Note: the PDK is modified. The flow below ran on IHP SG13G2 with a modified .lib file, in which the cells' delays, pin capacitances and power were randomly rescaled. The results are therefore not those of the original IHP SG13G2. The other PDK files (.lef, .gds, wire RC) are unchanged.

## config.mk

```make
export PLATFORM = ihp-sg13g2
export DESIGN_NAME = fetch_aligner_flat
export DESIGN_NICKNAME = d
export VERILOG_FILES = /design/src/rtl/fetch_aligner_if.sv /design/src/rtl/fetch_aligner.sv /design/src/flat_wrapper.sv
export SDC_FILE = /design/constraint.sdc
export NUM_CORES = 1
export LEC_CHECK = 0
export ABC_AREA = 0
export BUFFER_PORTS_ARGS = -buffer_cell sg13g2_buf_2
export CAP_MARGIN = 10
export CORE_MARGIN = 20
export CORE_UTILIZATION = 30
export CTS_BUF_LIST = sg13g2_buf_4 sg13g2_buf_8 sg13g2_buf_16
export CTS_CLUSTER_SIZE = 5
export DETAILED_ROUTE_END_ITERATION = 10
export HOLD_SLACK_MARGIN = 0.12
export LIB_FILES = /design/modified/sg13g2_stdcell_typ_1p20V_25C.lib
export MAX_ROUTING_LAYER = Metal4
export SLEW_MARGIN = 20
export SYNTH_ARGS = -nofsm -noshare
export SYNTH_HDL_FRONTEND = slang
export SYNTH_SLANG_ARGS = --single-unit
```

## constraint.sdc

```tcl
create_clock -name clk -period 4.2 [get_ports clk]
set_input_delay 0.63 -clock clk [delete_from_list [all_inputs] [get_ports clk]]
set_output_delay 0.63 -clock clk [all_outputs]
set_load 0.02 [all_outputs]
```

## src/rtl/fetch_aligner_if.sv

```systemverilog
// Handshake bundle between the fetch unit, the halfword aligner and the
// downstream RVC expander/decoder.
interface fetch_aligner_if;
    logic        fetch_valid;
    logic        fetch_ready;
    logic [31:0] fetch_data;
    logic        flush;
    logic [31:0] flush_pc;
    logic        instr_valid;
    logic        instr_ready;
    logic [31:0] instr_data;
    logic        instr_is_rvc;
    logic [31:0] instr_pc;

    modport master (
        output fetch_valid, fetch_data, flush, flush_pc, instr_ready,
        input  fetch_ready, instr_valid, instr_data, instr_is_rvc, instr_pc
    );

    modport slave (
        input  fetch_valid, fetch_data, flush, flush_pc, instr_ready,
        output fetch_ready, instr_valid, instr_data, instr_is_rvc, instr_pc
    );
endinterface

```

## src/rtl/fetch_aligner.sv

```systemverilog
// Splits word-aligned fetch words into whole 16/32-bit instructions through a
// 4-entry halfword FIFO. Compressed support is enabled by FETCH_ALIGNER_RVC_EN.
module fetch_aligner #(
    parameter logic [31:0] RESET_PC = 32'h0000_0000
) (
    input logic            clk,
    input logic            rst,
    fetch_aligner_if.slave bus
);

    logic [15:0] buf_q [4];
    logic [15:0] buf_d [4];
    logic [2:0]  count_q, count_d;
    logic [31:0] pc_q, pc_d;
    logic        skip_q, skip_d;

    logic        head_rvc;
    logic        push, pop;
    logic [2:0]  pop_cnt;
    logic [2:0]  base;
    logic [63:0] flat;
    logic [63:0] shifted;
    logic [31:0] flush_target;
    logic        flush_skip;
    logic        reset_skip;

`ifdef FETCH_ALIGNER_RVC_EN
    assign head_rvc     = (buf_q[0][1:0] != 2'b11);
    assign flush_target = bus.flush_pc & ~32'h0000_0001;
    assign flush_skip   = bus.flush_pc[1];
    assign reset_skip   = RESET_PC[1];
`else
    // Without compressed support every fetch is word-granular, so bit 1 of a
    // redirect target carries no meaning and the skip flag never gets set.
    assign head_rvc     = 1'b0;
    assign flush_target = bus.flush_pc & ~32'h0000_0003;
    assign flush_skip   = 1'b0;
    assign reset_skip   = 1'b0;
`endif

    assign bus.fetch_ready  = !rst && !bus.flush && (count_q <= 3'd2);
    assign bus.instr_valid  = !rst && (head_rvc ? (count_q >= 3'd1) : (count_q >= 3'd2));
    assign bus.instr_data   = head_rvc ? {16'h0000, buf_q[0]} : {buf_q[1], buf_q[0]};
    assign bus.instr_is_rvc = head_rvc;
    assign bus.instr_pc     = pc_q;

    assign push = bus.fetch_valid && bus.fetch_ready;
    assign pop  = bus.instr_valid && bus.instr_ready;

    always_comb begin
        pop_cnt = pop ? (head_rvc ? 3'd1 : 3'd2) : 3'd0;
        base    = count_q - pop_cnt;
        flat    = {buf_q[3], buf_q[2], buf_q[1], buf_q[0]};
        shifted = flat >> {pop_cnt, 4'b0000};
        count_d = base;
        pc_d    = pop ? (pc_q + (head_rvc ? 32'd2 : 32'd4)) : pc_q;
        skip_d  = skip_q;
        for (int i = 0; i < 4; i++) begin
            buf_d[i] = shifted[16*i +: 16];
        end

        // New halfwords land directly behind whatever survives this cycle's pop.
        if (push) begin
            if (skip_q) begin
                for (int i = 0; i < 4; i++) begin
                    if (3'(i) == base) buf_d[i] = bus.fetch_data[31:16];
                end
                count_d = base + 3'd1;
                skip_d  = 1'b0;
            end else begin
                for (int i = 0; i < 4; i++) begin
                    if (3'(i) == base)        buf_d[i] = bus.fetch_data[15:0];
                    if (3'(i) == base + 3'd1) buf_d[i] = bus.fetch_data[31:16];
                end
                count_d = base + 3'd2;
            end
        end

        if (bus.flush) begin
            count_d = 3'd0;
            pc_d    = flush_target;
            skip_d  = flush_skip;
        end
    end

    always_ff @(posedge clk) begin
        if (rst) begin
            count_q <= 3'd0;
            pc_q    <= RESET_PC;
            skip_q  <= reset_skip;
            for (int i = 0; i < 4; i++) buf_q[i] <= 16'h0000;
        end else begin
            count_q <= count_d;
            pc_q    <= pc_d;
            skip_q  <= skip_d;
            for (int i = 0; i < 4; i++) buf_q[i] <= buf_d[i];
        end
    end

endmodule

```

## src/flat_wrapper.sv

```systemverilog
// flat-port wrapper written by rule: the top's interface ports become plain ports
module fetch_aligner_flat 
#(
    parameter logic [31:0] RESET_PC = 32'h0000_0000
)
  (clk, rst, bus_fetch_valid, bus_fetch_data, bus_flush, bus_flush_pc, bus_instr_ready, bus_fetch_ready, bus_instr_valid, bus_instr_data, bus_instr_is_rvc, bus_instr_pc);
  fetch_aligner_if bus_i ();
  input logic clk;
  input logic rst;
  input wire logic [$bits(bus_i.fetch_valid)-1:0] bus_fetch_valid;
  input wire logic [$bits(bus_i.fetch_data)-1:0] bus_fetch_data;
  input wire logic [$bits(bus_i.flush)-1:0] bus_flush;
  input wire logic [$bits(bus_i.flush_pc)-1:0] bus_flush_pc;
  input wire logic [$bits(bus_i.instr_ready)-1:0] bus_instr_ready;
  output wire logic [$bits(bus_i.fetch_ready)-1:0] bus_fetch_ready;
  output wire logic [$bits(bus_i.instr_valid)-1:0] bus_instr_valid;
  output wire logic [$bits(bus_i.instr_data)-1:0] bus_instr_data;
  output wire logic [$bits(bus_i.instr_is_rvc)-1:0] bus_instr_is_rvc;
  output wire logic [$bits(bus_i.instr_pc)-1:0] bus_instr_pc;
  assign bus_i.fetch_valid = bus_fetch_valid;
  assign bus_i.fetch_data = bus_fetch_data;
  assign bus_i.flush = bus_flush;
  assign bus_i.flush_pc = bus_flush_pc;
  assign bus_i.instr_ready = bus_instr_ready;
  assign bus_fetch_ready = bus_i.fetch_ready;
  assign bus_instr_valid = bus_i.instr_valid;
  assign bus_instr_data = bus_i.instr_data;
  assign bus_instr_is_rvc = bus_i.instr_is_rvc;
  assign bus_instr_pc = bus_i.instr_pc;
  fetch_aligner #(.RESET_PC(RESET_PC)) u_core (.clk(clk), .rst(rst), .bus(bus_i));
endmodule
```

## ihp-sg13g2_excerpts/config.mk

```make
# Excerpt of ihp-sg13g2/config.mk
# A value set with ?= is a default, which the design's own settings replace.
export DONT_USE_CELLS += \
sg13g2_lgcp_1 \
sg13g2_sighold \
sg13g2_slgcp_1 \
sg13g2_dfrbp_2
export IO_PLACER_V ?= Metal2
export IO_PLACER_H ?= Metal3
export CORE_MARGIN ?= 17.5
export PLACE_DENSITY ?= 0.65
export MIN_ROUTING_LAYER    ?= Metal2
export MAX_ROUTING_LAYER    ?= Metal5
```

## ihp-sg13g2_excerpts/tech.lef

```lef
# Excerpt of ihp-sg13g2/lef/sg13g2_tech.lef
LAYER Metal1
  TYPE ROUTING ;
  DIRECTION HORIZONTAL ;
  PITCH 0.42 ;
  WIDTH 0.16 ;
END Metal1
LAYER Metal2
  TYPE ROUTING ;
  DIRECTION VERTICAL ;
  PITCH 0.48 ;
  WIDTH 0.20 ;
END Metal2
LAYER Metal3
  TYPE ROUTING ;
  DIRECTION HORIZONTAL ;
  PITCH 0.42 ;
  WIDTH 0.20 ;
END Metal3
LAYER Metal4
  TYPE ROUTING ;
  DIRECTION VERTICAL ;
  PITCH 0.48 ;
  WIDTH 0.20 ;
END Metal4
LAYER Metal5
  TYPE ROUTING ;
  DIRECTION HORIZONTAL ;
  PITCH 0.42 ;
  WIDTH 0.20 ;
END Metal5
# Excerpt of ihp-sg13g2/lef/sg13g2_stdcell.lef
SITE CoreSite
  CLASS CORE ;
  SIZE 0.48 BY 3.78 ;
END CoreSite
```

## ihp-sg13g2_excerpts/setRC.tcl

```tcl
# Excerpt of ihp-sg13g2/setRC.tcl
# Resistance in kohm and capacitance in pF, per um of wire. Final timing uses extracted values instead.
set_layer_rc -layer Metal2 -resistance 2.53519E-03 -capacitance 1.69121E-04
set_layer_rc -layer Metal3 -resistance 1.54329E-03 -capacitance 1.82832E-04
set_layer_rc -layer Metal4 -resistance 6.31424E-04 -capacitance 1.66454E-04
set_layer_rc -layer Metal5 -resistance 6.84051E-04 -capacitance 8.57431E-05
set_wire_rc -signal -resistance 2.07259E-03 -capacitance 1.73072E-04
set_wire_rc -clock -resistance 2.48603E-03 -capacitance 1.44812E-04
```

## ihp-sg13g2_excerpts/modified/cells.lib

```liberty
/* modified .lib: these are not the original PDK's values */
/* Excerpt of the modified library that the flow read. It holds, for a selection of cell families,
   the type with the most instances after synthesis. It also covers part of the worst setup path
   after layout. Delay tables are given for some arcs of that path, cut to the rows and columns near
   its slews and loads. Where several tables fit an arc's edges, the slowest sets its delay; tables
   that set no delay on this path are left out. Further tables are examples, with their first few
   index points only. Other cells, attributes and tables are omitted. */
/* /design/modified/sg13g2_stdcell_typ_1p20V_25C.lib (modified) */
library (sg13g2_stdcell_typ_1p20V_25C) {
  delay_model : table_lookup;
  capacitive_load_unit (1,pf);
  leakage_power_unit : "1pW";
  time_unit : "1ns";
  voltage_unit : "1V";
  input_threshold_pct_fall : 50;
  input_threshold_pct_rise : 50;
  nom_voltage : 1.2;
  output_threshold_pct_fall : 50;
  output_threshold_pct_rise : 50;
  slew_lower_threshold_pct_fall : 20;
  slew_lower_threshold_pct_rise : 20;
  slew_upper_threshold_pct_fall : 80;
  slew_upper_threshold_pct_rise : 80;
  power_lut_template (POWER_7x7ds1) {
    variable_1 : input_transition_time;
    variable_2 : total_output_net_capacitance;
  }
  lu_table_template (TIMING_DELAY_7x7ds1) {
    variable_1 : input_net_transition;
    variable_2 : total_output_net_capacitance;
  }
  power_lut_template (passive_POWER_7x1ds1) {
    variable_1 : input_transition_time;
  }
  cell (sg13g2_a21oi_1) {
    area : 9.072;
    cell_leakage_power : 179.729;
    pin (Y) {
      direction : "output";
      function : "!((A1*A2)+B1)";
      timing () {
        related_pin : "A1";
        timing_sense : negative_unate;
        timing_type : combinational;
        cell_rise (TIMING_DELAY_7x7ds1) {
          index_1 ("0.0186, 0.0966");
          index_2 ("0.001, 0.0234");
          values ( \
            "0.0473793, 0.18049", \
            "0.0733743, 0.213274" \
          );
        }
      }
    }
    pin (A1) {
      direction : "input";
      capacitance : 0.00283308;
    }
    pin (A2) {
      direction : "input";
      capacitance : 0.00286652;
    }
    pin (B1) {
      direction : "input";
      capacitance : 0.00270559;
    }
  }
  cell (sg13g2_and4_1) {
    area : 14.5152;
    cell_leakage_power : 285.589;
    pin (X) {
      direction : "output";
      function : "(A*B*C*D)";
      timing () {
        related_pin : "A";
        timing_sense : positive_unate;
        timing_type : combinational;
        cell_rise (TIMING_DELAY_7x7ds1) {
          index_1 ("0.0186, 0.0966");
          index_2 ("0.001, 0.0234, 0.039");
          values ( \
            "0.164985, 0.285142, 0.351216", \
            "0.208597, 0.329749, 0.395705" \
          );
        }
      }
    }
    pin (A) {
      direction : "input";
      capacitance : 0.00189582;
    }
    pin (B) {
      direction : "input";
      capacitance : 0.00199663;
    }
    pin (C) {
      direction : "input";
      capacitance : 0.00199295;
    }
    pin (D) {
      direction : "input";
      capacitance : 0.00199932;
    }
  }
  cell (sg13g2_buf_1) {
    area : 7.2576;
    cell_leakage_power : 183.126;
    pin (X) {
      direction : "output";
      function : "A";
      timing () {
        related_pin : "A";
        timing_sense : positive_unate;
        timing_type : combinational;
        cell_fall (TIMING_DELAY_7x7ds1) {
          index_1 ("0.0966, 0.174, 0.3294, 0.6408");
          index_2 ("0.0234, 0.039, 0.0648, 0.108");
          values ( \
            "0.129344, 0.161147, 0.213418, 0.300769", \
            "0.148752, 0.180655, 0.233065, 0.32038", \
            "0.177076, 0.208892, 0.26136, 0.348705", \
            "0.215918, 0.247766, 0.300109, 0.387149" \
          );
        }
      }
      internal_power () {
        related_pin : "A";
        rise_power (POWER_7x7ds1) {
          index_1 ("0.0186, 0.0966");
          index_2 ("0.001, 0.0234");
          values ( \
            "0.00782876, 0.00839046", \
            "0.00745698, 0.00791738" \
          );
        }
      }
    }
    pin (A) {
      direction : "input";
      capacitance : 0.00210495;
    }
  }
  cell (sg13g2_buf_2) {
    area : 9.072;
    pin (X) {
      direction : "output";
      function : "A";
      timing () {
        related_pin : "A";
        timing_sense : positive_unate;
        timing_type : combinational;
        cell_rise (TIMING_DELAY_7x7ds1) {
          index_1 ("0.0186, 0.0966");
          index_2 ("0.001, 0.0468, 0.078");
          values ( \
            "0.0510222, 0.114844, 0.15467", \
            "0.0850926, 0.149898, 0.18968" \
          );
        }
      }
    }
    pin (A) {
      direction : "input";
      capacitance : 0.00243591;
    }
  }
  cell (sg13g2_dfrbpq_1) {
    area : 48.9888;
    cell_leakage_power : 633.04;
    pin (Q) {
      direction : "output";
      function : "IQ";
      timing () {
        related_pin : "CLK";
        timing_sense : non_unate;
        timing_type : rising_edge;
        cell_rise (TIMING_DELAY_7x7ds1) {
          index_1 ("0.0186, 0.0966, 0.174");
          index_2 ("0.001, 0.0234, 0.039");
          values ( \
            "0.217274, 0.307963, 0.368172", \
            "0.269497, 0.360986, 0.421356", \
            "0.305177, 0.396498, 0.456853" \
          );
        }
      }
    }
    pin (CLK) {
      direction : "input";
      capacitance : 0.00210496;
      internal_power () {
        rise_power (passive_POWER_7x1ds1) {
          index_1 ("0.0186, 0.0966, 0.174");
          values ( \
            "0.00983165, 0.00948784, 0.00951134" \
          );
        }
      }
    }
    pin (D) {
      direction : "input";
      capacitance : 0.00107891;
    }
    pin (RESET_B) {
      direction : "input";
      capacitance : 0.00386586;
    }
    ff (IQ,IQN) {
      clear : "RESET_B'";
      clocked_on : "CLK";
      next_state : "D";
    }
  }
  cell (sg13g2_inv_1) {
    area : 5.4432;
    cell_leakage_power : 112.776;
    pin (Y) {
      direction : "output";
      function : "!(A)";
      timing () {
        related_pin : "A";
        timing_sense : negative_unate;
        timing_type : combinational;
        cell_rise (TIMING_DELAY_7x7ds1) {
          index_1 ("0.0186, 0.0966, 0.174");
          index_2 ("0.001, 0.0234, 0.039");
          values ( \
            "0.0232381, 0.0959335, 0.144795", \
            "0.0450117, 0.143938, 0.194746", \
            "0.055889, 0.181964, 0.238698" \
          );
        }
      }
    }
    pin (A) {
      direction : "input";
      capacitance : 0.00278143;
    }
  }
  cell (sg13g2_mux2_1) {
    area : 18.144;
    cell_leakage_power : 428.63;
    pin (X) {
      direction : "output";
      function : "(!S*A0)+(S*A1)";
      timing () {
        related_pin : "S";
        timing_sense : negative_unate;
        timing_type : combinational;
        when : "(A0 * !A1)";
        cell_rise (TIMING_DELAY_7x7ds1) {
          index_1 ("0.0966, 0.174");
          index_2 ("0.001, 0.0234");
          values ( \
            "0.202454, 0.296764", \
            "0.230619, 0.324894" \
          );
        }
      }
      internal_power () {
        related_pin : "S";
        rise_power (POWER_7x7ds1) {
          index_1 ("0.0186, 0.0966, 0.174");
          index_2 ("0.001, 0.0234, 0.039");
          values ( \
            "0.0110737, 0.011538, 0.0115715", \
            "0.0109622, 0.011403, 0.0114743", \
            "0.0109242, 0.0112786, 0.0113537" \
          );
        }
      }
    }
    pin (A0) {
      direction : "input";
      capacitance : 0.0025303;
    }
    pin (A1) {
      direction : "input";
      capacitance : 0.002625;
    }
    pin (S) {
      direction : "input";
      capacitance : 0.00459578;
    }
  }
  cell (sg13g2_nand2_1) {
    area : 7.2576;
    cell_leakage_power : 78.8082;
    pin (Y) {
      direction : "output";
      function : "!(A*B)";
      timing () {
        related_pin : "B";
        timing_sense : negative_unate;
        timing_type : combinational;
        cell_fall (TIMING_DELAY_7x7ds1) {
          index_1 ("0.3294, 0.6408");
          index_2 ("0.039, 0.0648");
          values ( \
            "0.356063, 0.482009", \
            "0.463151, 0.608619" \
          );
        }
      }
    }
    pin (A) {
      direction : "input";
      capacitance : 0.00230874;
    }
    pin (B) {
      direction : "input";
      capacitance : 0.0023825;
    }
  }
  cell (sg13g2_nor2_1) {
    area : 7.2576;
    cell_leakage_power : 115.264;
    pin (Y) {
      direction : "output";
      function : "!(A+B)";
      timing () {
        related_pin : "B";
        timing_sense : negative_unate;
        timing_type : combinational;
        cell_fall (TIMING_DELAY_7x7ds1) {
          index_1 ("0.0186, 0.0966");
          index_2 ("0.001, 0.0234");
          values ( \
            "0.0313723, 0.105449", \
            "0.061771, 0.171287" \
          );
        }
      }
    }
    pin (A) {
      direction : "input";
      capacitance : 0.00294946;
    }
    pin (B) {
      direction : "input";
      capacitance : 0.00283149;
    }
  }
  cell (sg13g2_nor2b_1) {
    area : 9.072;
    pin (Y) {
      direction : "output";
      function : "!(A+!B_N)";
      timing () {
        related_pin : "B_N";
        timing_sense : positive_unate;
        timing_type : combinational;
        cell_rise (TIMING_DELAY_7x7ds1) {
          index_1 ("0.0186, 0.0966");
          index_2 ("0.0234, 0.039, 0.0648");
          values ( \
            "0.290575, 0.418981, 0.631148", \
            "0.338889, 0.46769, 0.680071" \
          );
        }
      }
    }
    pin (A) {
      direction : "input";
      capacitance : 0.00283578;
    }
    pin (B_N) {
      direction : "input";
      capacitance : 0.00219795;
    }
  }
  cell (sg13g2_nor3_1) {
    area : 9.072;
    pin (Y) {
      direction : "output";
      function : "!(A+B+C)";
      timing () {
        related_pin : "C";
        timing_sense : negative_unate;
        timing_type : combinational;
        cell_rise (TIMING_DELAY_7x7ds1) {
          index_1 ("0.0186, 0.0966");
          index_2 ("0.001, 0.0234");
          values ( \
            "0.0786071, 0.365941", \
            "0.114297, 0.408008" \
          );
        }
      }
    }
    pin (A) {
      direction : "input";
      capacitance : 0.00292065;
    }
    pin (B) {
      direction : "input";
      capacitance : 0.00293159;
    }
    pin (C) {
      direction : "input";
      capacitance : 0.0028118;
    }
  }
  cell (sg13g2_o21ai_1) {
    area : 9.072;
    cell_leakage_power : 129.173;
    pin (Y) {
      direction : "output";
      function : "!((A1+A2)*B1)";
      timing () {
        related_pin : "A1";
        timing_sense : negative_unate;
        timing_type : combinational;
        cell_rise (TIMING_DELAY_7x7ds1) {
          index_1 ("0.0186, 0.0966, 0.174");
          index_2 ("0.001, 0.0234");
          values ( \
            "0.0675099, 0.225863", \
            "0.0963018, 0.258592", \
            "0.115023, 0.286603" \
          );
        }
      }
    }
    pin (A1) {
      direction : "input";
      capacitance : 0.00296696;
    }
    pin (A2) {
      direction : "input";
      capacitance : 0.00293973;
    }
    pin (B1) {
      direction : "input";
      capacitance : 0.00282447;
    }
  }
  cell (sg13g2_or4_1) {
    area : 14.5152;
    cell_leakage_power : 192.369;
    pin (X) {
      direction : "output";
      function : "(A+B+C+D)";
      timing () {
        related_pin : "A";
        timing_sense : positive_unate;
        timing_type : combinational;
        cell_rise (TIMING_DELAY_7x7ds1) {
          index_1 ("0.0186, 0.0966, 0.174");
          index_2 ("0.001, 0.0234, 0.039");
          values ( \
            "0.0965965, 0.196183, 0.259368", \
            "0.158201, 0.257569, 0.320775", \
            "0.200771, 0.301904, 0.36488" \
          );
        }
      }
    }
    pin (A) {
      direction : "input";
      capacitance : 0.00245846;
    }
    pin (B) {
      direction : "input";
      capacitance : 0.00237229;
    }
    pin (C) {
      direction : "input";
      capacitance : 0.00234117;
    }
    pin (D) {
      direction : "input";
      capacitance : 0.00226318;
    }
  }
  cell (sg13g2_tiehi) {
    area : 7.2576;
    cell_leakage_power : 105.1;
    pin (L_HI) {
      direction : "output";
      function : "1";
    }
  }
  cell (sg13g2_xnor2_1) {
    area : 14.5152;
    cell_leakage_power : 352.528;
    pin (Y) {
      direction : "output";
      function : "!(A^B)";
      timing () {
        related_pin : "A";
        timing_sense : non_unate;
        timing_type : combinational;
        cell_rise (TIMING_DELAY_7x7ds1) {
          index_1 ("0.0186, 0.0966");
          index_2 ("0.001, 0.0234");
          values ( \
            "0.0794183, 0.272166", \
            "0.119629, 0.319131" \
          );
        }
      }
    }
    pin (A) {
      direction : "input";
      capacitance : 0.00455365;
    }
    pin (B) {
      direction : "input";
      capacitance : 0.00412153;
    }
  }
}
```

# results with the modified .lib
* Yosys cells after proc, flatten, opt, wreduce, memory -nomap -nowiden
Memory sizes are Yosys's and may differ from the RTL's. Index checks and enable logic that the tools add are counted.
Operators by class: bitwise logic cells 4, add/subtract/negate cells 4, multiplexer cells 20, equality and inequality tests 6, reduce and logical (&&, ||, !) cells 11, order comparisons 2, shift operators 1
Operators by type and width (count):
- $mux W16 | 12
- $mux W32 | 2
- $mux W64 | 1
- $shr A64 B7 Y64 | 1
- $add A32 B3 Y32 const B | 1
- $eq A2 B3 Y1 const A | 4
- $eq A1 B3 Y1 const A | 2
- $logic_not A3 Y1 | 2
- $logic_and A1 B1 Y1 | 5
- $or A1 B1 Y1 | 4
- $add A3 B1 Y3 const B | 1
- $add A3 B2 Y3 const B | 1
- $ge A3 B2 Y1 const B | 1
- $le A3 B2 Y1 const B | 1
- $mux W1 | 3
- $mux W3 | 1
- $sub A3 B3 Y3 | 1
- $logic_not A1 Y1 | 2
- $mux W2 | 1
- $reduce_bool A2 Y1 | 1
- $reduce_or A2 Y1 | 1
Word-level totals: memories 1, output and inout bits 67, flip-flop bits (word level) 35, bits of input ports 69, memory bits (writable) 64
Memories:
- u_core.buf_q | words 4, bits a word 16, rd ports 4, clocked after Yosys merged registers in 0, wr ports 4, RTL line fetch_aligner.sv:11 | logic [15:0] buf_q [4];

* Logic depth before layout (Yosys ltp)
word-level depth 10, gate-level depth with buffers 10, depth with buffers taken out 5

* Worst setup path after synthesis
Ideal clock, no wire load.
kind input to register, start point in rst, end point reg u_core.pc_q[31] (netlist: u_core.bus.instr_pc[31]), buffers on the path 3, arrival time 1.728 ns, stages on the path 8, setup slack 2.306 ns, path through buf_2 > nor2b_1 > buf_2 > nand2_1 > buf_1 > or4_1 > or4_1 > and3_1
On the way: longest elaborated chain between the ends 4
RTL lines:
- from (decl) | RTL line flat_wrapper.sv:9 | input logic rst;
- $logic_not A1 Y1 | RTL line fetch_aligner.sv:42 | assign bus.instr_valid = !rst && (head_rvc ? (count_q >= 3'd1) : (count_q >= 3'd2));
- $logic_and A1 B1 Y1 | RTL line fetch_aligner.sv:42
- $logic_and A1 B1 Y1 | RTL line fetch_aligner.sv:48 | assign pop = bus.instr_valid && bus.instr_ready;
- $reduce_bool A2 Y1 (no line)
- to (signal assigned) | RTL line fetch_aligner.sv:94 | pc_q <= pc_d;
- to (decl) | RTL line fetch_aligner.sv:14 | logic [31:0] pc_q, pc_d;
Several ways; a longest one is shown, not always the timed one. A chain may end at the register's enable or synchronous reset.

* The excerpt's cells in the synthesized netlist
Cells by type:
- dfrbpq_1 | count 96, area 4702.9 µm²
- buf_1 | count 83, area 602.4 µm²
- nor2_1 | count 70, area 508.0 µm²
- a21oi_1 | count 63, area 571.5 µm²
- nand2_1 | count 54, area 391.9 µm²
- nor3_1 | count 48, area 435.5 µm²
- mux2_1 | count 32, area 580.6 µm²
- o21ai_1 | count 27, area 244.9 µm²
- xnor2_1 | count 22, area 319.3 µm²
- inv_1 | count 12, area 65.3 µm²
- and4_1 | count 9, area 130.6 µm²
- buf_2 | count 4, area 36.3 µm²
- or4_1 | count 3, area 43.5 µm²
- nor2b_1 | count 3, area 27.2 µm²
- tiehi | count 1, area 7.3 µm²
- other types (12) | count 78, area 780.2 µm²
- total | count 605, area 9447.5 µm²

* Cell delays on the worst setup path of the routed design
With extracted wires. A load is pins plus wire; the timer also models wire resistance, so a delay can differ from the table's value at that load.
Launch: kind input to register, arrival at the input port 0.6300 ns
Arc by arc:
- buf_2 | pins A->X, edge in and out rise->rise, wire delay to the input 0.0002 ns, input transition 0.0004 ns, output load 0.0146 pF, cell delay 0.0619 ns
- nor2b_1 | pins B_N->Y, edge in and out rise->rise, wire delay to the input 0.0002 ns, input transition 0.0359 ns, output load 0.0342 pF, cell delay 0.3898 ns
- nand2_1 | pins B->Y, edge in and out rise->fall, wire delay to the input 0.0006 ns, input transition 0.4167 ns, output load 0.0553 pF, cell delay 0.4682 ns
- buf_1 | pins A->X, edge in and out fall->fall, wire delay to the input 0.0008 ns, input transition 0.3918 ns, output load 0.0353 pF, cell delay 0.2088 ns
- buf_1 | pins A->X, edge in and out fall->fall, wire delay to the input 0.0002 ns, input transition 0.1073 ns, output load 0.0374 pF, cell delay 0.1602 ns
- buf_1 | pins A->X, edge in and out fall->fall, wire delay to the input 0.0009 ns, input transition 0.1107 ns, output load 0.0416 pF, cell delay 0.1696 ns
- mux2_1 | pins S->X, edge in and out fall->rise, wire delay to the input 0.0001 ns, input transition 0.1218 ns, output load 0.0039 pF, cell delay 0.2237 ns
- nor2_1 | pins B->Y, edge in and out rise->fall, wire delay to the input 0.0000 ns, input transition 0.0495 ns, output load 0.0037 pF, cell delay 0.0540 ns
- nor3_1 | pins C->Y, edge in and out fall->rise, wire delay to the input 0.0000 ns, input transition 0.0626 ns, output load 0.0037 pF, cell delay 0.1337 ns
At the end point: arrival time 2.5031 ns, data required time 4.2496 ns, setup slack 1.7465 ns

# results with the modified .lib
==> reports/metrics.yaml <==
drive_above_1_share_pct: 18.6
stdcell_area_mm2: 0.0118
synth_warnings: 1
fmax_mhz: 408
post-route-util_pct: 38.4
timing.final.max_slew_violations: 0
ys_seq_area_share_pct: 49.8
status: "finished with violations"
path_common_cell: "buf_1"
setup_viol: 0
vias_per_cell: 5.35
area_growth_pct: 25.1
rr_worst_depth: 8
cts_root_buffer: "buf_8"
finalClockSkew_ns: 0.00419
n_tap_cell: 0
clkSlewWorstSetupHoldPaths_ns: 0.02
die_area_mm2: 0.0473
first_global_vias: 4649
hold_depth: 2
power_leakage_nw: 2180
fill_cells: 1995
path_cells: "buf_2 -> nor2b_1 -> nand2_1 -> buf_1 -> buf_1 -> buf_1 -> mux2_1 -> nor2_1 -> nor3_1"
hp-class: "reg2reg"
hold_end: "u_core.buf_q[0][40]"
core_mm2: 0.0308
wl_per_cell_um: 24.4
grt_max_degree: 17
worstPathRequired_ns: 4.25
htree_levels: 4
grt_antenna_before_repair: 0
crit_fanout: 8
relSlewSlack_pct: 80.7
violations: "fanout limit"
firstDrtPassIters: 4
dp_slack_ns: 1.41
drv_fanout: 1
yosysTopAreaCellShare_pct: 49.8
worst_pin_slew_ns: 0.485
setup_ws_ns: 1.75
r2r-end: "u_core.buf_q[0][21]"
arrival_ns: 2.50
grt_overflow: 0
rows: 46
max_stage_delay_ns: 0.47
grt_pass1_wl_um: 31100
cts_sinks: 96
cts_resized: 0
cpMaxStageDelayCell: "nand2_1"
dieHeight_um: 217
startpoint_type: "input pin"
power_mw: 2.36
antennaDiodeCount: 0
yosysMostFrequentCell: "dfrbpq_1"
post-dp-hpwl_um: 16000
ys_ff_latch: 96
worstHoldStart: "u_core.buf_q[0][40]"
io_pins: 136
ant_nets: 0
synthTopCellsByCount: "96 x dfrbpq_1, 83 x buf_1, 70 x nor2_1, 63 x a21oi_1, 54 x nand2_1"
ys_types: 27
rrSetupSlack_ns: 2.07
fin_crit_ns: 2.45
placed_cell_area_mm2: 0.0111
cts_buffers: 17
netlist_area_mm2: 0.00945
drt_iter0_markers: 174
r2r-start: "u_core.count_q[2]"
clkLatencyLatePin_ns: 0.26
fin_setup_tns_ns: 0
min_period_over_period_pct: 58.4
multi_input_area_mm2: 0.00403
synth.area.top_cells: "dfrbpq_1 50%, buf_1 6.4%, mux2_1 6.1%"
initial_utilization_pct: 30.7
synthCells: 605
clk_path_buf_depth: 2
num-nets-final: 885
p_comb_share_pct: 7.3
ctsHoldBuffers: 0
p_per_area_mw_per_mm2: 199
internal_power_mw: 2.00
drt-total-wl_um: 19900
peakVddDrop_mv: 2.49
hold_violations: 0
rsz0062_at_grt: "false"
post-cts-setup-buffers: 0
synth_area_leader_cell: "dfrbpq_1"
switching_share_pct: 15.0
power.switching_uw: 354
groute.usage.overall_pct: 7.94
gp_congestion: 0.671
place.port_buffers: 130
die_w_um: 217
p_clk_share_pct: 43.6
drc: 0
syn_area_per_cell_um2: 15.6
cts_tree: "done"
regArea_mm2: 0.00470
vias: 4354
synthFlopType: "dfrbpq_1"
maxCapViolCount: 0
crit_path_end_kind: "flop"
worst-setup-path-type: "in2reg"
pwr-share-seq_pct: 49.1
## layout make-up
class | instances | area share, %
timing repair buffer | 182 | 13.2
multi-input combinational | 408 | 34.1
tie | 99 | 6.08
sequential | 96 | 39.8
clock buffer | 17 | 6.34
inverter | 12 | 0.553
## layer usage
layer	GRT usage (%)	wire length, um	vias to the layer above
Metal1	-	-	2429
Metal2	14.4	11100	1887
Metal3	9.09	8590	38
Metal4	0	221	0
Metal5	-	0	-
## layout by cell type (no fill, tap or decap), drive strengths merged
master / instances
a21oi: 63
a22oi: 1
and2: 3
and3: 3
and4: 9
buf: 199
dfrbpq: 96
inv: 12
mux2: 32
nand2: 54
nand2b: 2
nand3: 43
nand4: 8
nor2: 70
nor2b: 3
nor3: 51
nor4: 11
o21ai: 27
or2: 2
or4: 3
tiehi: 96
tielo: 3
xnor2: 22
xor2: 1
## per-stage QoR
step,hold WS [ns],instances
2_1_floorplan,0.361,702
3_3_place_gp,0.374,797
3_5_place_dp,0.382,797
4_1_cts,0.391,814
5_1_grt,0.399,814
6_report,0.387,814
## worst max path at each step
stage / endpoint / from
2_1_floorplan: u_core.bus.instr_pc[31] / rst
3_3_place_gp: u_core.buf_q[0][16] / bus_instr_ready
3_5_place_dp: u_core.buf_q[0][14] / bus_instr_ready
4_1_cts: u_core.buf_q[0][14] / bus_instr_ready
5_1_grt: u_core.buf_q[0][21] / bus_instr_ready
6_report: u_core.buf_q[0][21] / bus_instr_ready
## power groups by stage
stage          sequential, mW  clock (mW)  combinational (mW)
2_1_floorplan            1.17           0              0.0919
3_3_place_gp             1.16           0               0.173
3_5_place_dp             1.17           0               0.173
4_1_cts                  1.16        1.05               0.174
5_1_grt                  1.16        1.08               0.192
6_report                 1.16        1.03               0.172
## logic make-up after synthesis
logic type             after synthesis  share of synthesized area, %
buffers and inverters               99                          7.45
AO/OA/AOI/OAI                       91                          8.76
other                                2                         0.154
XOR/XNOR                            23                          3.53
flip-flops                          96                          49.8
multiplexers                        32                          6.15
AND/OR/NAND/NOR                    262                          24.2
## state kept, by name, indices dropped and copies added, names as in the netlist
name	cells
u_core.bus.instr_pc	30
u_core.buf_q	64
u_core.count_q	2
## worst max-delay path, delay by kind of cell
kind / cells / cell delay, ns
buf+inv: 4 / 0.60
simple gates: 4 / 1.04
mux: 1 / 0.22
(Power assumes the default switching activity.)
